`src/rtl/debug_latch_dumper.sv`:
```
// Snapshots the four pipeline latch buses on request and streams them bytewise to a UART TX.
// Optional trailing XOR checksum byte: define DEBUG_DUMP_CHECKSUM_EN.
module debug_latch_dumper #(
  parameter int              NB_IF_ID  = 64,
  parameter int              NB_ID_EX  = 192,
  parameter int              NB_EX_MEM = 128,
  parameter int              NB_MEM_WB = 64,
  parameter int              NB_DATA   = 8,
  parameter logic [NB_DATA-1:0] HEADER = 8'hA5
) (
  input  logic                 i_clk,
  input  logic                 i_rst,
  input  logic [NB_IF_ID-1:0]  i_if_id,
  input  logic [NB_ID_EX-1:0]  i_id_ex,
  input  logic [NB_EX_MEM-1:0] i_ex_mem,
  input  logic [NB_MEM_WB-1:0] i_mem_wb,
  input  logic                 i_dump_req,
  input  logic                 i_tx_done,
  output logic [NB_DATA-1:0]   o_tx_data,
  output logic                 o_tx_start,
  output logic                 o_busy,
  output logic                 o_dump_done
);

  localparam int NB_SNAP = NB_IF_ID + NB_ID_EX + NB_EX_MEM + NB_MEM_WB;
  localparam int N_DATA  = NB_SNAP / 8;
`ifdef DEBUG_DUMP_CHECKSUM_EN
  localparam int N_FRAME = N_DATA + 2;
`else
  localparam int N_FRAME = N_DATA + 1;
`endif
  localparam int CW = $clog2(N_FRAME + 1);
  localparam int IW = $clog2(N_DATA);

  localparam logic [CW-1:0] DATA_END = CW'(N_DATA);
  localparam logic [CW-1:0] LAST     = CW'(N_FRAME - 1);

  typedef enum logic [1:0] {
    IDLE,
    SEND,
    WAIT,
    DONE
  } state_t;

  state_t state;
  state_t state_nxt;

  logic [NB_SNAP-1:0] snap;
  logic [CW-1:0]      cnt;
  logic [IW-1:0]      didx;
  logic [NB_DATA-1:0] tx_byte;
  logic [NB_DATA-1:0] bytes [N_DATA];

`ifdef DEBUG_DUMP_CHECKSUM_EN
  logic [NB_DATA-1:0] csum;
`endif

  // bytes[0] is the most significant byte of the snapshot
  for (genvar g = 0; g < N_DATA; g++) begin : g_bytes
    assign bytes[g] = snap[NB_SNAP-1-NB_DATA*g -: NB_DATA];
  end

  assign didx = IW'(cnt - CW'(1));

  always_comb begin
    tx_byte = '0;
    if (cnt == '0) begin
      tx_byte = HEADER;
    end else if (cnt <= DATA_END) begin
      tx_byte = bytes[didx];
`ifdef DEBUG_DUMP_CHECKSUM_EN
    end else if (cnt == LAST) begin
      tx_byte = csum;
`endif
    end
  end

  always_comb begin
    state_nxt = state;
    unique case (state)
      IDLE: if (i_dump_req) state_nxt = SEND;
      SEND: state_nxt = WAIT;
      WAIT: begin
        if (i_tx_done) begin
          state_nxt = (cnt == LAST) ? DONE : SEND;
        end
      end
      DONE: state_nxt = IDLE;
      default: state_nxt = IDLE;
    endcase
  end

  always_ff @(posedge i_clk) begin
    if (i_rst) begin
      state <= IDLE;
      snap  <= '0;
      cnt   <= '0;
`ifdef DEBUG_DUMP_CHECKSUM_EN
      csum  <= '0;
`endif
    end else begin
      state <= state_nxt;
      if (state == IDLE && i_dump_req) begin
        snap <= {i_if_id, i_id_ex, i_ex_mem, i_mem_wb};
        cnt  <= '0;
`ifdef DEBUG_DUMP_CHECKSUM_EN
        csum <= '0;
`endif
      end else if (state == WAIT && i_tx_done) begin
        cnt  <= cnt + CW'(1);
`ifdef DEBUG_DUMP_CHECKSUM_EN
        csum <= csum ^ tx_byte;
`endif
      end
    end
  end

  assign o_busy      = (state != IDLE);
  assign o_tx_start  = (state == SEND);
  assign o_dump_done = (state == DONE);
  assign o_tx_data   = (state == IDLE) ? '0 : tx_byte;

endmodule
```
`config.mk`:
```
export PLATFORM = ihp-sg13g2
export DESIGN_NAME = debug_latch_dumper
export DESIGN_NICKNAME = d
export VERILOG_FILES = /design/src/rtl/debug_latch_dumper.sv
export SDC_FILE = /design/constraint.sdc
export NUM_CORES = 1
export LEC_CHECK = 0
export BUFFER_PORTS_ARGS = -buffer_cell sg13g2_buf_2
export CAP_MARGIN = 20
export CORE_MARGIN = 25
export CORE_UTILIZATION = 57
export DETAILED_ROUTE_END_ITERATION = 7
export GPL_TIMING_DRIVEN = 0
export PLACE_DENSITY = 0.83
export REMOVE_ABC_BUFFERS = 1
export SLEW_MARGIN = 25
export SYNTH_ARGS = -nofsm -noshare
export SYNTH_HDL_FRONTEND = slang
export SYNTH_SLANG_ARGS = --single-unit
```
`constraint.sdc`:
```
create_clock -name i_clk -period 1.96 [get_ports i_clk]
set_input_delay 0.294 -clock i_clk [delete_from_list [all_inputs] [get_ports i_clk]]
set_output_delay 0.294 -clock i_clk [all_outputs]
set_load 0.005 [all_outputs]
```
* Yosys cells after proc, flatten, opt, wreduce, memory -nomap -nowiden
Cells that the tools add are included.
** Cells by class
- Add/sub/neg operators :: 2
- Order comparisons :: 2
- Eq/ne operators :: 6
- Multiplexer cells :: 10
- Bitwise operators :: 1
- Reductions and logical operators :: 7
** Operators by type and width (number)
- $bmux W8 S6 :: 1
- $mux W8 :: 5
- $pmux W2 S4 :: 1
- $ge A7 B7 Y1 const B :: 1
- $not A6 Y7 :: 1
- $add A6 B1 Y6 const B :: 1
- $eq A6 B6 Y1 const B :: 1
- $le A6 B6 Y1 const B :: 1
- $logic_not A6 Y1 :: 1
- $mux W2 :: 3
- $sub A6 B1 Y6 const B :: 1
- $eq A2 B2 Y1 const B :: 2
- $ne A2 B2 Y1 const B :: 2
- $eq A2 B1 Y1 const B :: 1
- $logic_and A1 B1 Y1 :: 2
- $logic_not A2 Y1 :: 1
- $reduce_and A2 Y1 :: 1
- $reduce_bool A2 Y1 :: 1
- $reduce_or A2 Y1 :: 1
** Storage, ports and cells
- Register bits after elaboration :: 456
- Input port bits :: 452
- Output and inout bits :: 11
- Word-level logic and storage cells :: 31

* Depth between registers and ports, before layout
Gate-level depths: netlist (run 1).
- Depth in word-level cells :: 8
- Depth in mapped cells :: 10
- Depth with buffers taken out :: 6

* Worst setup path before layout (run 1)
No wires, ideal clock.
- Kind :: register -> output
- Start point :: register cnt[1]
- End point :: output o_tx_data[3]
- Arrival :: 1.202 ns
- Path slack :: 0.464 ns
- Cell stages (with the launch flop) :: 11
- Path buffers :: 4
- Cells stage by stage :: dfrbpq_1 > buf_16 > nor4_2 > buf_8 > and2_1 > buf_8 > xnor2_1 > buf_8 > nand4_1 > a21o_1 > a21oi_2
** On the way
- Cells in the longest elaborated chain, start to end :: 8
** RTL lines
- start: declaration :: RTL line 49 : logic [CW-1:0] cnt;
- start signal: assignment :: RTL line 110 : cnt <= cnt + CW'(1);
- $sub A6 B1 Y6 :: RTL line 63 : assign didx = IW'(cnt - CW'(1));
- $not A6 Y7 (not written as such) :: RTL line 70 : tx_byte = bytes[didx];
- $bmux W8 S6 :: RTL line 70
- $mux W8 (not written as such) (2 in a row) :: RTL line 70
- $mux W8 :: RTL line 69 : end else if (cnt <= DATA_END) begin
- $mux W8 (*) :: RTL line 67 : if (cnt == '0) begin
- $mux W8 (*) :: RTL line 121 : assign o_tx_data = (state == IDLE) ? '0 : tx_byte;
- end: declaration :: RTL line 19 : output logic [NB_DATA-1:0] o_tx_data,
Mark *: on every way between the ends. The rest lies on a longest branch, timed or not. The select of a mux whose other input is x is not followed.

* Final worst setup path (run 1)
- Start point :: register cnt[1]
- End point :: output o_tx_data[7]
The elaborated chain is that of the path after synthesis.

==> results of run 1 <==
## tightest hold or removal path, cell delays in order
cell     delay [ns]
buf_2          0.06
nand2_1        0.03
a21oi_1        0.05
## repair_timing
action / 4_1_cts / 5_1_grt
hold endpoints to repair: 0 / 0
setup buffers: 60 / 30
endpoints found under the setup margin: 341 / 164
gates resized for setup: 208 / 47
pin swaps: 41 / 24
## synth_stat cells, drive strengths merged
master | n | area share [%]
and4 | 1 | 0.034
and2 | 16 | 0.34
xnor2 | 9 | 0.31
xor2 | 1 | 0.034
nor2 | 22 | 0.38
nand2 | 933 | 16
mux2 | 42 | 1.8
or2 | 2 | 0.042
nand3b | 3 | 0.089
a22oi | 21 | 0.53
and3 | 2 | 0.059
o21ai | 52 | 1.1
a221oi | 28 | 0.95
nor4 | 6 | 0.23
nor2b | 16 | 0.34
a21oi | 474 | 10
a21o | 23 | 0.68
nand2b | 40 | 0.85
mux4 | 75 | 6.7
tiehi | 1 | 0.017
inv | 12 | 0.17
buf | 227 | 5.9
dfrbpq | 456 | 52
nand3 | 31 | 0.66
nand4 | 9 | 0.23
or3 | 1 | 0.030
nor3 | 18 | 0.42
## cells by family (layout without fill, tap and decap cells)
family | count (synthesis) | in the layout | synth area share (%)
AOI/OAI and AO/OA | 598 | 598 | 13.3
and+or+nand+nor | 1100 | 1100 | 19.6
xor gates and xnor gates | 10 | 10 | 0.340
other | 1 | 456 | 0.0170
DFF | 456 | 456 | 52.3
buffers and inverters | 239 | 955 | 6.03
muxes | 117 | 117 | 8.47
## routing by layer
metal	wire length [um]	GRT usage [%]	part of all wire [%]	vias up
Metal3	52800	22.7	44	878
Metal2	59200	35.5	50	10400
Metal5	138	0	0.12	-
Metal1	-	-	-	10900
Metal4	7380	0.832	6.2	18
## cells in the final DEF, fill, tap and decap left out, types with 5 or more instances in the layout
master and count:
buf_2 518, a21o_1 22, tiehi 456, nor2b_1 12, a22oi_1 21, buf_16 94, o21ai_1 52, xnor2_1 9
nand2_1 929, a21oi_1 471, nand4_1 9, nand3_1 31, nor3_1 15, nor2_1 18, a221oi_1 28, buf_1 266
buf_8 40, nand2b_1 40, mux2_1 41, dfrbpq_1 451, and2_1 12, inv_1 5, dfrbpq_2 5, mux4_1 75
buf_4 25
## registers in the layout, summed over array words and instances (netlist names)
name,count
state,2
cnt,6
bytes,448
## power by group
| group | internal (W) | switching [W] |
|---|---|---|
| sequential | 0.0133 | 0.000192 |
| combinational | 0.000756 | 0.00110 |
| clock | 0.00596 | 0.00295 |
## worst paths after layout
kind,end,slack [ns],depth (start not counted)
max,o_tx_data[7],-0.45,12
min,bytes[43],0.06,3
max reg2reg,bytes[191],0.13,9
min reg2reg,bytes[93],0.30,2
## per-stage QoR
stage	setup WS [ns]	hold slack [ns]	TNS, ns	instance area (um^2)	cells
after CTS	-0.445	0.0140	-3.22	55400	3664
after detailed placement	-1.14	0.288	-52.08	50100	3532
after global placement	-8.53	0.285	-3854.38	47700	3211
final	-0.445	0.0584	-3.16	55900	3692
after global routing	-0.565	0.00605	-4.22	55900	3692
after floorplan	-4.48	0.269	-2045.36	43600	2749
## cell type report
cell class	instances	area [um^2]
repair buffers	862	8550
multi-input cells	1825	17900
flip-flops and latches	456	22300
tie cells	456	3310
inverters	12	114
clock buffers	81	3650
fillers	3121	18500
==> results.ini, run 1 <==
[power]
powerDensity_nw_per_um2 = 435
vdd_drop_max_uv = 23700
p_leak_nw = 1560
power.total_w = 0.0243

[floorplan]
taps = 0
rows = 72
die_x_um = 324
core-area_um2 = 74300
ios = 463
die-area_um2 = 105000
start_util_pct = 57.5
die_h_um = 324

[drt]
drc = 0
wl_per_cell_um = 32.4
drt_iter0_drc = 1426
firstDrtPassIters = 5
vias_per_cell = 6.02
final_antenna_net_count = 0
vias = 22200
wirelength_mm = 120

[min_path]
min_from = i_mem_wb[43]
hp-class = in2reg

[critical_path]
crit_buf_inv = 7
path_delay_family = buffers and inverters
crit_start = cnt[1]
r2r_start = state[1]
cp-end-kind = output port
required_ns = 1.67
start_kind = flip-flop
crit_fanout = 7
slowest_stage = nor4_2
crit_chain = buf_8 > buf_16 > buf_16 > nor3_2 > buf_8 > xnor2_1 > buf_4 > and2_2 > buf_8 > a221oi_1 > nor4_2 > buf_2
slowest_delay_ns = 0.26
cp.arrival_ns = 2.11
critical_path_class = reg2out
cp_common_cell = buf_8

[finish]
n_antenna_cell = 0
fin_util_pct = 75.2
layout-drive-gt1-share_pct = 19.4
area_growth_pct = 30.7
final_net_count = 4139

[outcome]
status = complete, but fails checks
violations = max-fanout violations, negative setup slack

[clock_tree]
clockBufferDepth = 3
hold_buffers = 0
insertion_delay_ns = 0.40
clock-sinks = 456
path_clk_slew_ns = 0.02
cts_made_buffers = 74
cts_root_buf = buf_8
cts_tree = built
htreeDepth = 4

[timing]
period_needed_ns = 2.41
worstMarginPinSlew_ns = 0.371
finalCritPeriodShare_pct = 123
setup_viol = 8
drv_fanout = 1
slew_headroom_pct = 85.2
fmax_mhz = 416
rsz0062_at_grt = true
hold_violations = 0
finalClockSkew_ns = 0.00610
fin_ws_ns = -0.445
drv_slew = 0

[synth]
ys_seq_area_share_pct = 52.3
synthCells = 2521
yosysWarnings = 1
avgSynthCellArea_um2 = 17.0
synth_seq_cells = 456
syn-cell-area_um2 = 42800
synth.distinct_cells = 37

[grt]
grt_pass1_vias = 22100
antenna_found_initial = 0
grt_pass1_wl_mm = 171
overflow = 0
grt_max_degree = 17
gr-usage-all-layers_pct = 14.4

[place]
hpwlAfterDp_mm = 92.9
io_buffer_count = 462
place_congestion = 0.594

[job]
drv_cap = 0

No activity file was read; power rests on OpenSTA's default activity.
==> inputs of run 2 (changes only) <==
--- a/config.mk
+++ b/config.mk
@@ -8,10 +8,10 @@
 export BUFFER_PORTS_ARGS = -buffer_cell sg13g2_buf_2
 export CAP_MARGIN = 20
 export CORE_MARGIN = 25
-export CORE_UTILIZATION = 57
+export CORE_UTILIZATION = 51
 export DETAILED_ROUTE_END_ITERATION = 7
 export GPL_TIMING_DRIVEN = 0
-export PLACE_DENSITY = 0.83
+export PLACE_DENSITY = 0.78
 export REMOVE_ABC_BUFFERS = 1
 export SLEW_MARGIN = 25
 export SYNTH_ARGS = -nofsm -noshare
==> constraint.sdc (replaced) <==
create_clock -name i_clk -period 2.1 [get_ports i_clk]
set_input_delay 0.315 -clock i_clk [delete_from_list [all_inputs] [get_ports i_clk]]
set_output_delay 0.315 -clock i_clk [all_outputs]
set_load 0.005 [all_outputs]
==> results.ini, run 2 (synthesized netlist as in run 1, its figures left out) <==
[outcome]
status = complete, but fails checks
violations = max-fanout violations, negative setup slack

[timing]
slew_headroom_pct = 86.6  ; +1.4 points
drv_fanout = 1  ; unchanged
finalClockSkew_ns = 0.0103  ; +0.00423 ns
fin_ws_ns = -0.222  ; +0.223 ns
hold_ws_ns = 0.164  ; +0.106 ns
fmax_mhz = 431
setup_viol = 8  ; unchanged
worstMarginPinSlew_ns = 0.335  ; -0.0356 ns
finalCritPeriodShare_pct = 111
hold_violations = 0  ; unchanged
rsz0062_at_grt = true
drv_slew = 0  ; unchanged
period_needed_ns = 2.32

[finish]
final_common_cell = nand2_1
final_cell_mix = nand2_1, buf_2, a21oi_1
layout-drive-gt1-share_pct = 19.0  ; -0.40 points
area_growth_pct = 30.6  ; about the same
n_antenna_cell = 0  ; unchanged
final_net_count = 4133  ; -0.14%
largest_register_ffs = 448  ; unchanged

[clock_tree]
cts_root_buf = buf_16
insertion_delay_ns = 0.32  ; -0.08 ns
path_clk_slew_ns = 0.03  ; about the same
cts_tree = built
cts_made_buffers = 74  ; unchanged
htreeDepth = 4  ; unchanged
clock-sinks = 456  ; unchanged
clockBufferDepth = 3  ; unchanged
hold_buffers = 0  ; unchanged

[place]
place_congestion = 0.586  ; -1.4%
hpwlAfterDp_mm = 95.5  ; +2.8%
io_buffer_count = 462  ; unchanged
dp_slack_ns = -1.00  ; +0.138 ns

[drt]
wl_metal4_mm = 6.01  ; -19%
metal2Wirelength_mm = 59.5  ; +0.63%
drc = 0  ; unchanged
firstDrtPassIters = 5  ; unchanged
vias_per_cell = 5.89  ; -2.1%
dr_wl_metal3_mm = 53.8  ; +1.9%
drt_iter0_drc = 1421  ; -0.35%
vias = 21700  ; -2.3%
final_antenna_net_count = 0  ; unchanged
wl_per_cell_um = 32.4  ; +0.24%
wirelength_mm = 120  ; about the same

[min_path]
min_from = i_if_id[59]
worstHoldEndpoint = bytes[443]
min_path_cells = 3  ; unchanged
hp-class = in2reg

[grt]
antenna_found_initial = 0  ; unchanged
grt_pass1_wl_mm = 172  ; +0.73%
gr-usage-all-layers_pct = 13.1  ; -1.4 points
overflow = 0  ; unchanged
grt_pass1_vias = 22000  ; -0.49%
grt_max_degree = 17  ; unchanged

[floorplan]
die_h_um = 340  ; +4.8%
ios = 463  ; unchanged
start_util_pct = 51.5  ; -6.0 points
die_x_um = 340  ; +4.8%
taps = 0  ; unchanged
rows = 76  ; +5.6%
die-area_um2 = 115000  ; +9.9%
core-area_um2 = 83000  ; +12%

[job]
drv_cap = 0  ; unchanged

[critical_path]
critical_path_class = reg2out
required_ns = 1.78  ; +0.11 ns
cp-end-kind = output port
worstRegToRegCells = 9  ; unchanged
crit_fanout = 8  ; +1
cp.arrival_ns = 2.01  ; -0.10 ns
r2r_end = bytes[145]
rrSetupSlack_ns = 0.14  ; about the same
start_kind = flip-flop
r2r_start = state[1]

[power]
powerDensity_nw_per_um2 = 406  ; -6.6%
p_leak_nw = 2080  ; +33%
vdd_drop_max_uv = 13700  ; -42%

==> run 2: layout make-up <==
type	count	area, um^2
fillers	3922	27200
flip-flops and latches	456	22300
multi-input cells	1825	17900
repair buffers	856	8480
clock buffers	81	3670
tie cells	456	3310
inverters	12	96.2
==> run 2: layer usage <==
layer / vias to the layer above / track usage, % / part of all wire (%)
Metal1: 10800 / - / -
Metal2: 10100 / 31.8 / 50
Metal3: 738 / 21.3 / 45
Metal4: 16 / 0.284 / 5.0
Metal5: - / 0.0411 / 0.21
==> run 2: worst max-delay path, stage by stage (launching register included) <==
cell and delay (ns):
dfrbpq_2 0.20, buf_8 0.09, buf_2 0.07, buf_8 0.07
buf_8 0.07, buf_16 0.07, mux4_1 0.25, o21ai_1 0.12
a22oi_1 0.14, a221oi_1 0.32, nor4_2 0.15, buf_2 0.11
==> run 2: per-stage QoR <==
step / TNS, ns / total power, W / area, um^2 / util [%] / cells
floorplan: -1980.71 / 0.0138 / 43600 / - / 2749
global placement: -3789.72 / 0.0149 / 47700 / 57.5 / 3211
detailed placement: -16.00 / 0.0143 / 50100 / 60.3 / 3534
CTS: -1.62 / 0.0227 / 55300 / 66.6 / 3660
global route: -2.43 / 0.0232 / 55900 / 67.3 / 3686
finish: -1.37 / 0.0227 / 55900 / 67.3 / 3686
==> run 2: worst max-delay path by stage <==
stage	from	endpoint	slack, ns	depth (start not counted)
finish	cnt[1]	o_tx_data[7]	-0.22	11
global route	cnt[1]	o_tx_data[2]	-0.33	12
CTS	cnt[1]	o_tx_data[0]	-0.25	12
detailed placement	cnt[1]	o_tx_data[0]	-1.00	10
global placement	state[1]	bytes[44]	-8.36	4
floorplan	state[1]	bytes[0]	-4.34	4
==> run 2: repair_timing <==
item                                    4_1_cts  5_1_grt
setup buffers                                47       29
endpoints found under the setup margin      125       47
endpoints found under the hold margin         0        0
gates resized for setup                     202       41
pin swaps                                    28       32
==> run 2: power breakdown <==
group	internal (W)	switching (W)	total, W
registers	0.0124	0.000176	0.0126
clock network	0.00560	0.00276	0.00836
logic	0.000701	0.00101	0.00171
total	0.0187	0.00395	0.0227
